File: config.mk
export PLATFORM = asap7
export DESIGN_NAME = lmsm_sequencer
export DESIGN_NICKNAME = d
export VERILOG_FILES = /design/src/rtl/lmsm_sequencer.sv
export SDC_FILE = /design/constraint.sdc
export NUM_CORES = 1
export LEC_CHECK = 0
export BUFFER_PORTS_ARGS = -buffer_cell BUFx2_ASAP7_75t_R
export CORE_MARGIN = 1
export CORE_UTILIZATION = 50
export CORNER = BC
export DETAILED_ROUTE_END_ITERATION = 12
export GPL_TIMING_DRIVEN = 0
export PLACE_DENSITY = 0.86
export SLEW_MARGIN = 10
export SYNTH_ARGS = -nofsm -noshare
export SYNTH_HDL_FRONTEND = slang
export SYNTH_SLANG_ARGS = --single-unit
File: constraint.sdc
# times in ps, capacitances in fF
create_clock -name clk -period 515 [get_ports clk]
set_clock_uncertainty 5 [all_clocks]
set_input_delay 77.25 -clock clk [delete_from_list [all_inputs] [get_ports clk]]
set_output_delay 77.25 -clock clk [all_outputs]
set_load 3 [all_outputs]
File: src/rtl/lmsm_sequencer.sv
// Load-multiple / store-multiple sequencer for the memory stage.
// Walks an 8-bit register list lowest-first and issues one memory transfer per set bit.
module lmsm_sequencer #(
    parameter int DATA_W = 16,
    parameter int ADDR_W = 16
) (
    input  logic              clk,
    input  logic              reset,
    input  logic              start,
    input  logic              is_store,
    input  logic [7:0]        imm8,
    input  logic [ADDR_W-1:0] base_addr,
    input  logic [DATA_W-1:0] rf_rd_data,
    input  logic [DATA_W-1:0] mem_rd_data,
    input  logic              mem_ack,
    output logic              mem_req,
    output logic              mem_we,
    output logic [ADDR_W-1:0] mem_addr,
    output logic [DATA_W-1:0] mem_wdata,
    output logic [2:0]        rf_addr,
    output logic              rf_we,
    output logic [DATA_W-1:0] rf_wdata,
    output logic              busy,
    output logic              done,
    output logic [3:0]        xfer_count
);

    // state | meaning
    // IDLE  | waiting for start, all strobes low
    // XFER  | one transfer per acked cycle, pipeline stalled
    // DONE  | one-cycle completion pulse
    typedef enum logic [1:0] {
        IDLE = 2'd0,
        XFER = 2'd1,
        DONE = 2'd2
    } state_t;

    state_t            state, state_nxt;
    logic [7:0]        mask, mask_nxt, mask_clr;
    logic [ADDR_W-1:0] addr, addr_nxt;
    logic              op, op_nxt;
    logic [3:0]        count, count_nxt;
    logic [2:0]        low_idx;

    // Lowest set bit wins, so scan from the top and let lower bits overwrite.
    always_comb begin
        low_idx = 3'd0;
        for (int i = 7; i >= 0; i--) begin
            if (mask[i]) begin
                low_idx = 3'(i);
            end
        end
    end

    assign mask_clr   = mask & ~(8'd1 << low_idx);
    assign xfer_count = count;

    always_ff @(posedge clk) begin
        if (reset) begin
            state <= IDLE;
            mask  <= 8'd0;
            addr  <= '0;
            op    <= 1'b0;
            count <= 4'd0;
        end else begin
            state <= state_nxt;
            mask  <= mask_nxt;
            addr  <= addr_nxt;
            op    <= op_nxt;
            count <= count_nxt;
        end
    end

    always_comb begin
        state_nxt = state;
        mask_nxt  = mask;
        addr_nxt  = addr;
        op_nxt    = op;
        count_nxt = count;
        mem_req   = 1'b0;
        mem_we    = 1'b0;
        mem_addr  = '0;
        mem_wdata = '0;
        rf_addr   = 3'd0;
        rf_we     = 1'b0;
        rf_wdata  = '0;
        busy      = 1'b0;
        done      = 1'b0;

        case (state)
            IDLE: begin
                if (start) begin
                    count_nxt = 4'd0;
                    if (imm8 != 8'd0) begin
                        mask_nxt  = imm8;
                        addr_nxt  = base_addr;
                        op_nxt    = is_store;
                        state_nxt = XFER;
                    end else begin
                        state_nxt = DONE;
                    end
                end
            end
            XFER: begin
                busy     = 1'b1;
                mem_req  = 1'b1;
                mem_we   = op;
                mem_addr = addr;
                rf_addr  = low_idx;
                if (op) begin
                    mem_wdata = rf_rd_data;
                end else if (mem_ack) begin
                    rf_we    = 1'b1;
                    rf_wdata = mem_rd_data;
                end
                if (mem_ack) begin
                    mask_nxt  = mask_clr;
                    addr_nxt  = addr + ADDR_W'(1);
                    count_nxt = count + 4'd1;
                    if (mask_clr == 8'd0) begin
                        state_nxt = DONE;
                    end
                end
            end
            DONE: begin
                done      = 1'b1;
                state_nxt = IDLE;
            end
            default: begin
                state_nxt = IDLE;
            end
        endcase
    end

endmodule

==> results by group, run 1 <==
Outcome
  • Status: complete, no violations

Critical path
  • R2R setup slack: 267 ps
  • Critical path class: flop to output pin
  • Max FO, Critical Path: 11
  • CP Capture Type: output pin
  • Worst reg2reg path depth: 8
  • CP required: 433 ps
  • Worst Setup Start Kind: flop
  • CP arrival: 282 ps

GRT
  • Global Route Usage Sum: 10.5%
  • GRT Residual Overflow: 0
  • Largest net degree at the start of global routing: 12
  • Number of global-route vias before repair: 3272
  • First-pass GRT wire length: 1480 µm

Final layout
  • P&R area growth vs syn: 31.1%
  • Share of cells above drive strength 1: roughly 52%
  • Total Nets Final: 505
  • Diodes inserted: 0
  • Layout Cells excl Fill: between 500 and 600

Clock network
  • Cts repair resizes: 0
  • Cts hold-fix bufs: 0
  • CTS Buffer Depth: 2
  • CTS Root Cell: BUFx2
  • TritonCTS clock tree: done
  • Num CTS Buffers: 5
  • Post-CTS Setup Inserts: 0
  • CTS clk-pin slew, worst paths: around 22 ps
  • Clk sinks: 31
  • Skew-Pair Late Insertion Delay: 38 ps
  • H-Tree Depth: 2

Drt
  • DRT Pass-1 Iters: 4
  • Vias after detailed routing: 3425
  • Iter 0 DRT Violations: 76
  • DRC violations left: 0
  • M2 wire length: 323 µm
  • Post-DR vias/cell: 6.80
  • M4 wire len: 121 µm
  • DR WL/cell: 1.87 µm
  • M3 wire len: approximately 440 µm
  • Routed WL: 940 µm
  • Final ANT Viol Nets: 0

Logic synthesis
  • Synth top cells by count: AND2x2, DFFHQNx1, AO21x1
  • Net Count, Synth: 379
  • Primary FF master, synth: DFFHQNx1
  • Mapped Cells: 318
  • Seq/Total Area, Yosys: 25.7%
  • Netlist cell types: 34
  • Cell taking the most area after synthesis: DFFHQNx1
  • #FFs+latches synth: 31
  • Count leader, synth: AND2x2
  • Top area cells in the synthesized netlist: DFFHQNx1, AND2x2, AO21x1
  • Synth top area share: 25.7%
  • Synthesized area: 35.2 µm²
  • Avg Synthesized Cell Area: 0.111 µm²
  • Synth warn: 1
  • Post-synth ARST share: 0%

STA
  • Setup TNS Final: 0 ps
  • Slew at the pin closest to its max-slew limit: 58.6 ps
  • Final setup viols: 0
  • Max Slew Vio Count: 0
  • FMAX: between 2000 and 3000 MHz
  • RSZ-0062 raised after global routing: no
  • Final setup margin: ~150 ps
  • Final Hold Violating Endpoints: 0
  • Period minus WS final: about 360 ps
  • Slew HR: between 80 and 90%
  • Final period utilization: 70.8%

Floorplanning
  • Area of the core: between 60 and 70 µm²
  • Initial core utilization: 52.2%
  • Die Height: 10.4 µm
  • Boundary pin count: 121
  • Number of cell rows: 30
  • Die width: 10.4 µm
  • Die ar.: 108 µm²

Pwr
  • Power share of the combinational group: 49.2%
  • Cell internal pwr: approximately 200 µW
  • Worst VDD drop: roughly 0.0023 V
  • Flop pwr share: 36.1%
  • Psw: 130 µW
  • Sw frac: 39.7%
  • Power density over the cells: between 7000 and 8000 nW/µm²
  • Static Leakage: 29.6 nW
  • Clock share of power: between 10 and 15%

Placed design
  • Port Buffers: 119
  • Dpl ws: around 200 ps
  • HPWL Detailed: 760 µm
  • Gpl congestion: 0.572
  • Dpl cells: about 500

Worst hold path
  • Hold Crit Class: flop to flop
  • Hold Path Depth: 2

Flow run
  • Max-Cap Viols: 0
## state kept, by name, summed over array words and instances, names as in the netlist
name / cells
addr: 16
mask: 8
op: 1
state: 2
xfer_count: 4
## cells in the final DEF (no fill, tap or decap), types with 4 or more instances in the layout
cell	n
BUFx2	147
AND2x2	49
DFFHQNx1	31
AO21x1	28
NAND2x1	27
INVx1	26
AND3x1	18
NOR2x1	16
OR3x1	16
AOI21x1	14
OA211x2	9
OA21x2	9
OAI21x1	7
OR4x1	7
OR2x2	6
AND4x1	5
AO32x1	4
## worst max-delay path: stages (launching register included)
cell and delay, ps:
DFFHQNx1 38, BUFx2 24, INVx2 18, NAND2x1 32, INVx2 21, BUFx2 31, BUFx3 28, OA211x2 32
BUFx2 17
## final cells by class
type	count	area, µm²
timing repair buffer	119	8.68
tap	60	1.75
clock inverter	1	0.0729
fill	391	21.3
multi-input combinational	234	22.9
buffer	25	1.98
inverter	28	1.25
clock buffer	6	0.437
sequential	31	9.04
## power groups by stage
stage | clock network (mW) | logic, mW | registers (mW)
2_1_floorplan | 0 | 0.126 | 0.121
3_3_place_gp | 0 | 0.158 | 0.122
3_5_place_dp | 0 | 0.160 | 0.122
4_1_cts | 0.0482 | 0.161 | 0.118
5_1_grt | 0.0508 | 0.168 | 0.119
6_report | 0.0483 | 0.161 | 0.119
## layer usage
layer  vias up  global-route usage (%)  share of wire, %
M7           -                       0                 0
M4          67                    3.12                13
M5           0                    3.83               5.3
M2        1727                    22.7                34
M3         298                    21.1                47
M1        1333                       -                 -
M6           0                       0                 0
## worst paths after layout
check | from | end
setup / recovery | state[0] | rf_addr[2]
hold / removal | addr[15] | addr[15]
setup reg to reg | state[0] | addr[13]
hold reg to reg | addr[15] | addr[15]
## stage by stage
stage	power, mW	utilization (%)	hold WS (ps)	area (µm²)
3_3_place_gp	0.280	67.7	43.3	45.6
2_1_floorplan	0.246	-	41.5	35.2
5_1_grt	0.338	68.4	45.7	46.1
3_5_place_dp	0.283	67.7	44.0	45.6
6_report	0.328	68.4	44.6	46.1
4_1_cts	0.328	68.4	44.4	46.1
## logic make-up after synthesis
kind of cell    synth area share, %
xor+xnor                      0.912
simple gates                   38.8
compound gates                 25.3
flops                          25.7
buf+inv                        9.20
(Power assumes the default switching activity.)
==> run 2: changes to the inputs <==
--- a/config.mk
+++ b/config.mk
@@ -5,6 +5,7 @@
 export SDC_FILE = /design/constraint.sdc
 export NUM_CORES = 1
 export LEC_CHECK = 0
+export ABC_AREA = 1
 export BUFFER_PORTS_ARGS = -buffer_cell BUFx2_ASAP7_75t_R
 export CORE_MARGIN = 1
 export CORE_UTILIZATION = 50
==> constraint.sdc (replaced) <==
# times in ps, capacitances in fF
create_clock -name clk -period 355 [get_ports clk]
set_clock_uncertainty 5 [all_clocks]
set_input_delay 53.25 -clock clk [delete_from_list [all_inputs] [get_ports clk]]
set_output_delay 53.25 -clock clk [all_outputs]
set_load 3 [all_outputs]
==> results by group, run 2 <==
Outcome
  • Status: complete, no violations (unchanged)

GRT
  • Global Route Usage Sum: 10.1% (was 10.5%)
  • GRT Residual Overflow: 0 (unchanged)
  • Largest net degree at the start of global routing: 12 (unchanged)
  • First-pass GRT wire length: 1490 µm (was 1480 µm)
  • Number of global-route vias before repair: 3354 (was 3272)

STA
  • Slew at the pin closest to its max-slew limit: 50.9 ps (was 58.6 ps)
  • Final Hold Slack: 24.9 ps (was 44.6 ps)
  • Setup TNS Final: 0 ps (unchanged)
  • Period minus WS final: between 200 and 300 ps
  • Max Slew Vio Count: 0 (unchanged)
  • Final period utilization: 84.2%
  • Final setup viols: 0 (unchanged)
  • Slew HR: 84.1% (was 81.7%)
  • Final setup margin: 56.2 ps (was 151 ps)
  • FMAX: 3350 MHz
  • RSZ-0062 raised after global routing: no (unchanged)
  • Final Hold Violating Endpoints: 0 (unchanged)

Logic synthesis
  • Synth warn: 1 (unchanged)
  • Synthesized area: 36.7 µm² (was 35.2 µm²)
  • Synth top cells by count: AND3x1, INVx1, OA21x2 (was AND2x2, DFFHQNx1, AO21x1)
  • Count leader, synth: AND3x1 (was AND2x2)
  • Net Count, Synth: 402 (was 379)
  • #FFs+latches synth: 31 (unchanged)
  • Cell taking the most area after synthesis: DFFHQNx1 (unchanged)
  • Seq/Total Area, Yosys: 24.7% (was 25.7%)
  • Netlist cell types: 26 (was 34)
  • Synth top area share: 24.7% (was 25.7%)
  • Post-synth ARST share: 0% (unchanged)
  • Primary FF master, synth: DFFHQNx1 (unchanged)
  • Top area cells in the synthesized netlist: DFFHQNx1, AND3x1, OA21x2 (was DFFHQNx1, AND2x2, AO21x1)
  • Avg Synthesized Cell Area: 0.107 µm² (was 0.111 µm²)
  • Mapped Cells: 341 (was 318)

Final layout
  • Diodes inserted: 0 (unchanged)
  • Share of cells above drive strength 1: 44.9% (was 52.3%)
  • Most common cell after layout, fill and taps aside: BUFx2 (unchanged)
  • Largest register by flop count: addr (unchanged)
  • P&R area growth vs syn: 30.7% (was 31.1%)
  • Total Nets Final: 529 (was 505)
  • Most frequent cells in the layout: BUFx2, AND3x1, INVx1, OA21x2, DFFHQNx1 (was BUFx2, AND2x2, DFFHQNx1, AO21x1, NAND2x1)
  • Filler cells: 431 (was 391)
  • Max reg flops: 16 (unchanged)

Drt
  • M4 wire len: 143 µm (was 121 µm)
  • DRT Pass-1 Iters: 3 (was 4)
  • Vias after detailed routing: 3492 (was 3425)
  • M3 wire len: 436 µm (was 444 µm)
  • DR WL/cell: 1.81 µm (was 1.87 µm)
  • Iter 0 DRT Violations: 63 (was 76)
  • M2 wire length: 349 µm (was 323 µm)
  • DRC violations left: 0 (unchanged)
  • Post-DR vias/cell: 6.59 (was 6.80)
  • Routed WL: 959 µm (was 940 µm)
  • Final ANT Viol Nets: 0 (unchanged)
  • Top sig layer: M5 (unchanged)

Critical path
  • CP max stage delay: 45 ps (was 38 ps)
  • Worst Setup Start Kind: flop (unchanged)
  • Slowest cell on crit path: DFFHQNx1 (unchanged)
  • CP required: 297 ps (was 433 ps)
  • Max FO, Critical Path: 10 (was 11)
  • R2R setup slack: 122 ps (was 267 ps)
  • CP startpoint: state[1] (was state[0])
  • Crit path cell chain: BUFx3, INVx1, NOR2x1, INVx1, BUFx2, NOR2x1, BUFx2 (was BUFx2, INVx2, NAND2x1, INVx2, BUFx2, BUFx3, OA211x2, BUFx2)
  • Worst R2R Start: state[0] (unchanged)
  • Critical path class: flop to output pin (unchanged)
  • CP delay by family, top: buffers and inverters (unchanged)
  • R2r endpoint: addr[9] (was addr[13])
  • CP bufs+invs: 5 (was 6)
  • CP Capture Type: output pin (unchanged)
  • CP arrival: 241 ps (was 282 ps)
  • Worst reg2reg path depth: 10 (was 8)

Placed design
  • Port Buffers: 120 (was 119)
  • HPWL Detailed: 776 µm (was 760 µm)
  • Dpl ws: 103 ps (was 198 ps)
  • Gpl congestion: 0.575 (was 0.572)

Floorplanning
  • Boundary pin count: 121 (unchanged)
  • Die ar.: 112 µm² (was 108 µm²)
  • Die width: 10.6 µm (was 10.4 µm)
  • Initial core utilization: 51.3% (was 52.2%)
  • Die Height: 10.6 µm (was 10.4 µm)
  • Area of the core: 71.4 µm² (was 67.4 µm²)
  • Number of cell rows: 31 (was 30)

Worst hold path
  • HP Start: base_addr[15] (was addr[15])
  • Hold Path Depth: 3 (was 2)
  • Hold Crit Class: input pin to flop (was flop to flop)
  • Hold EP: addr[15] (unchanged)

Clock network
  • Clk sinks: 31 (unchanged)
  • CTS Buffer Depth: 2 (unchanged)
  • Num CTS Buffers: 5 (unchanged)
  • TritonCTS clock tree: done (unchanged)
  • Cts hold-fix bufs: 0 (unchanged)
  • Post-CTS Setup Inserts: 0 (unchanged)
  • CTS Root Cell: BUFx2 (unchanged)
  • Cts repair resizes: 0 (unchanged)
  • Skew-Pair Late Insertion Delay: 37 ps (was 38 ps)
  • H-Tree Depth: 2 (unchanged)
  • CTS clk-pin slew, worst paths: 23 ps (was 22 ps)

Pwr
  • Static Leakage: 29.9 nW (was 29.6 nW)
  • Clock share of power: 16.5% (was 14.7%)
  • Final Total Pwr: 548 µW (was 328 µW)
  • Worst VDD drop: 0.00263 V (was 0.00227 V)
  • Flop pwr share: 32.8% (was 36.1%)
  • Power density over the cells: 11400 nW/µm² (was 7120 nW/µm²)
  • Psw: 221 µW (was 130 µW)
  • Power share of the combinational group: 50.7% (was 49.2%)
  • Sw frac: 40.3% (was 39.7%)
  • Cell internal pwr: 327 µW (was 198 µW)

Flow run
  • Max-Cap Viols: 0 (unchanged)
-- run 2: cell types whose count changed in the layout (fill, tap and decap cells not counted), moves of 5 or more --
| cell | change |
|---|---|
| AND4x1 | -5 |
| AND3x1 | +41 |
| BUFx2 | -6 |
| NOR2x1 | +11 |
| OR3x1 | -16 |
| AND2x2 | -33 |
| OAI21x1 | +9 |
| INVx1 | +18 |
| OR2x2 | -5 |
| OA21x2 | +23 |
-- run 2: final cells by class --
type                    instances  area (µm²)  area share [%]
multi-input cells             242        23.4            48.9
flip-flops and latches         31        9.04            18.9
repair buffers                120        8.75            18.3
inverters                      46        2.16            4.50
plain buffers                  22        2.04            4.26
well taps                      62        1.81            3.77
clock buffers                   7       0.714            1.49
-- run 2: worst register-to-register path: cells and delay by family, from the launching register on --
| kind | cells | stage delay, ps |
|---|---|---|
| buffers and inverters | 5 | 80 |
| AOI/OAI and AO/OA | 3 | 54 |
| DFF | 1 | 53 |
| and+or+nand+nor | 2 | 34 |
-- run 2: kinds of logic after synthesis --
group | Yosys count | share of synthesized area (%)
buffers and inverters | 68 | 11.5
xor gates and xnor gates | 1 | 0.438
and+or+nand+nor | 142 | 34.8
AOI/OAI and AO/OA | 99 | 28.6
DFF | 31 | 24.7
-- run 2: how the worst max path moves through the flow --
stage	to	cells past startpoint	slack [ps]
global route	mem_addr[14]	7	49
detailed placement	mem_addr[14]	7	103
global placement	mem_addr[14]	7	104
CTS	mem_addr[14]	7	58
floorplan	mem_wdata[10]	6	130
finish	mem_addr[14]	7	56
-- run 2: per-layer routing --
metal | vias to the layer above | GRT usage [%]
M7 | - | 0
M6 | 0 | 0
M5 | 0 | 2.43
M4 | 41 | 4.13
M3 | 289 | 20.1
M2 | 1758 | 22.4
M1 | 1404 | -
-- run 2: stage by stage --
step | util, % | cells | instance area [µm²]
6_report | 67.1 | 530 | 47.9
5_1_grt | 67.1 | 530 | 47.9
4_1_cts | 67.1 | 530 | 47.9
3_5_place_dp | 66.1 | 523 | 47.2
3_3_place_gp | 66.1 | 523 | 47.2
2_1_floorplan | - | 341 | 36.7
-- run 2: power by group through the flow --
stage / Clock (mW) / Combinational, mW / Sequential, mW
3_3_place_gp: 0 / 0.274 / 0.184
5_1_grt: 0.0944 / 0.288 / 0.181
6_report: 0.0905 / 0.278 / 0.179
4_1_cts: 0.0906 / 0.277 / 0.179
2_1_floorplan: 0 / 0.223 / 0.182
3_5_place_dp: 0 / 0.277 / 0.185
==> run 3: changes to the inputs <==
--- a/config.mk
+++ b/config.mk
@@ -8,11 +8,11 @@
 export ABC_AREA = 1
 export BUFFER_PORTS_ARGS = -buffer_cell BUFx2_ASAP7_75t_R
 export CORE_MARGIN = 1
-export CORE_UTILIZATION = 50
+export CORE_UTILIZATION = 45
 export CORNER = BC
 export DETAILED_ROUTE_END_ITERATION = 12
 export GPL_TIMING_DRIVEN = 0
-export PLACE_DENSITY = 0.86
+export PLACE_DENSITY = 0.82
 export SLEW_MARGIN = 10
 export SYNTH_ARGS = -nofsm -noshare
 export SYNTH_HDL_FRONTEND = slang
==> constraint.sdc (replaced) <==
# times in ps, capacitances in fF
create_clock -name clk -period 270 [get_ports clk]
set_clock_uncertainty 5 [all_clocks]
set_input_delay 40.5 -clock clk [delete_from_list [all_inputs] [get_ports clk]]
set_output_delay 40.5 -clock clk [all_outputs]
set_load 3 [all_outputs]
==> results by group, run 3 (synthesis gave the netlist of run 2 again) <==
Final layout
  • Share of cells above drive strength 1: 45.3% (was 44.9%)
  • Largest register by flop count: addr (unchanged)
  • Most common cell after layout, fill and taps aside: BUFx2 (unchanged)
  • Max reg flops: 16 (unchanged)
  • Most frequent cells in the layout: BUFx2, AND3x1, INVx1, OA21x2, DFFHQNx1 (unchanged)
  • P&R area growth vs syn: 31.7% (was 30.7%)
  • Diodes inserted: 0 (unchanged)
  • Total Nets Final: 530 (was 529)
  • Filler cells: 453 (was 431)

Worst hold path
  • Hold Crit Class: input pin to flop (unchanged)
  • HP Start: base_addr[15] (unchanged)

GRT
  • GRT Residual Overflow: 0 (unchanged)
  • Number of global-route vias before repair: 3266 (was 3354)
  • Global Route Usage Sum: 9.55% (was 10.1%)
  • First-pass GRT wire length: 1530 µm (was 1490 µm)
  • Largest net degree at the start of global routing: 21 (was 12)

Outcome
  • Status: complete, no violations (unchanged)

Drt
  • Final ANT Viol Nets: 0 (unchanged)
  • Routed WL: 973 µm (was 959 µm)
  • Iter 0 DRT Violations: 54 (was 63)
  • Vias after detailed routing: 3544 (was 3492)
  • DR WL/cell: 1.82 µm (was 1.81 µm)
  • DRC violations left: 0 (unchanged)
  • DRT Pass-1 Iters: 4 (was 3)
  • Post-DR vias/cell: 6.61 (was 6.59)

STA
  • Final Hold Violating Endpoints: 0 (unchanged)
  • RSZ-0062 raised after global routing: no (unchanged)
  • Max Slew Vio Count: 0 (unchanged)
  • Final period utilization: around 96%
  • Final setup viols: 0 (unchanged)
  • FMAX: 3850 MHz
  • Final Hold Slack: 11.8 ps (was 24.9 ps)
  • Period minus WS final: 260 ps
  • Slew at the pin closest to its max-slew limit: 42.9 ps (was 50.9 ps)
  • Setup TNS Final: 0 ps (unchanged)
  • Slew HR: 86.6% (was 84.1%)

Floorplanning
  • Number of cell rows: 33 (was 31)
  • Die width: 11.0 µm (was 10.6 µm)
  • Die Height: 11.0 µm (was 10.6 µm)
  • Initial core utilization: 45.9% (was 51.3%)
  • Die ar.: 122 µm² (was 112 µm²)
  • Boundary pin count: 121 (unchanged)
  • Area of the core: 79.9 µm² (was 71.4 µm²)

Critical path
  • Worst Setup Start Kind: flop (unchanged)
  • Worst R2R Start: state[0] (unchanged)
  • CP required: 225 ps (was 297 ps)
  • CP arrival: 214 ps (was 241 ps)
  • CP Capture Type: output pin (unchanged)
  • CP startpoint: state[1] (unchanged)
  • Critical path class: flop to output pin (unchanged)
  • Max FO, Critical Path: 10 (unchanged)

Clock network
  • TritonCTS clock tree: done (unchanged)
  • CTS clk-pin slew, worst paths: 23 ps (about the same)
  • Num CTS Buffers: 5 (unchanged)
  • H-Tree Depth: 2 (unchanged)
  • Clk sinks: 31 (unchanged)
  • CTS Buffer Depth: 2 (unchanged)
  • CTS Root Cell: BUFx2 (unchanged)
  • Skew-Pair Late Insertion Delay: 37 ps (about the same)

Pwr
  • Worst VDD drop: 0.00352 V (was 0.00263 V)
  • Power density over the cells: 15000 nW/µm² (was 11400 nW/µm²)
  • Static Leakage: 30.2 nW (was 29.9 nW)

Placed design
  • Port Buffers: 120 (unchanged)
  • HPWL Detailed: 774 µm (was 776 µm)
  • Gpl congestion: 0.590 (was 0.575)

Flow run
  • Max-Cap Viols: 0 (unchanged)
-- run 3: power breakdown --
| part | internal (mW) | total (mW) | switching, mW |
|---|---|---|---|
| logic | 0.164 | 0.370 | 0.206 |
| registers | 0.210 | 0.236 | 0.0260 |
| clock network | 0.0591 | 0.119 | 0.0603 |
| total | 0.433 | 0.725 | 0.292 |
-- run 3: cell type report --
class | instances | area [µm²] | area share, %
Buffer | 21 | 2.04 | 4.23
Clock buffer | 8 | 0.744 | 1.54
Inverter | 46 | 2.17 | 4.50
Multi-Input combinational cell | 242 | 23.4 | 48.5
Sequential cell | 31 | 9.04 | 18.7
Tap cell | 66 | 1.92 | 3.99
Timing Repair Buffer | 122 | 8.92 | 18.5
-- run 3: stage by stage --
| step | util [%] | cell area, µm² | std cells | setup slack (ps) | total power [mW] |
|---|---|---|---|---|---|
| after floorplan | - | 36.7 | 341 | 54.8 | 0.533 |
| after global placement | 59.3 | 47.3 | 527 | 31.8 | 0.603 |
| after detailed placement | 59.3 | 47.3 | 527 | 31.2 | 0.607 |
| after CTS | 60.2 | 48.1 | 534 | 2.97 | 0.722 |
| after global routing | 60.4 | 48.3 | 536 | 4.64 | 0.746 |
| final | 60.4 | 48.3 | 536 | 10.3 | 0.725 |
-- run 3: timing repair --
action	4_1_cts	5_1_grt
pin swaps	0	0
setup buffers	0	2
hold buffers	0	0
endpoints found under the setup margin	14	4
resized for setup	5	0
-- run 3: per-layer routing --
metal / global-route usage [%] / part of all wire [%] / wire [µm] / up-vias
M7: 0 / 0 / 0 / -
M6: 0 / 0 / 0 / 0
M5: 2.97 / 3.8 / 37 / 0
M4: 3.78 / 15 / 149 / 44
M3: 18.6 / 46 / 446 / 298
M2: 21.1 / 35 / 339 / 1795
M1: - / - / - / 1407
-- run 3: worst paths after layout --
path | to | slack [ps] | cells after the start
worst max-delay path | mem_addr[14] | 10 | 7
worst min-delay path | addr[15] | 12 | 3
worst max register to register | addr[9] | 41 | 10
worst min register to register | xfer_count[1] | 41 | 2
-- run 3: critical path, cell delays in order (launching register included) --
cell and delay [ps]:
DFFHQNx1 45, BUFx3 24, INVx1 10, NOR2x1 19
INVx2 16, BUFx3 23, NOR2x1 15, BUFx2 21
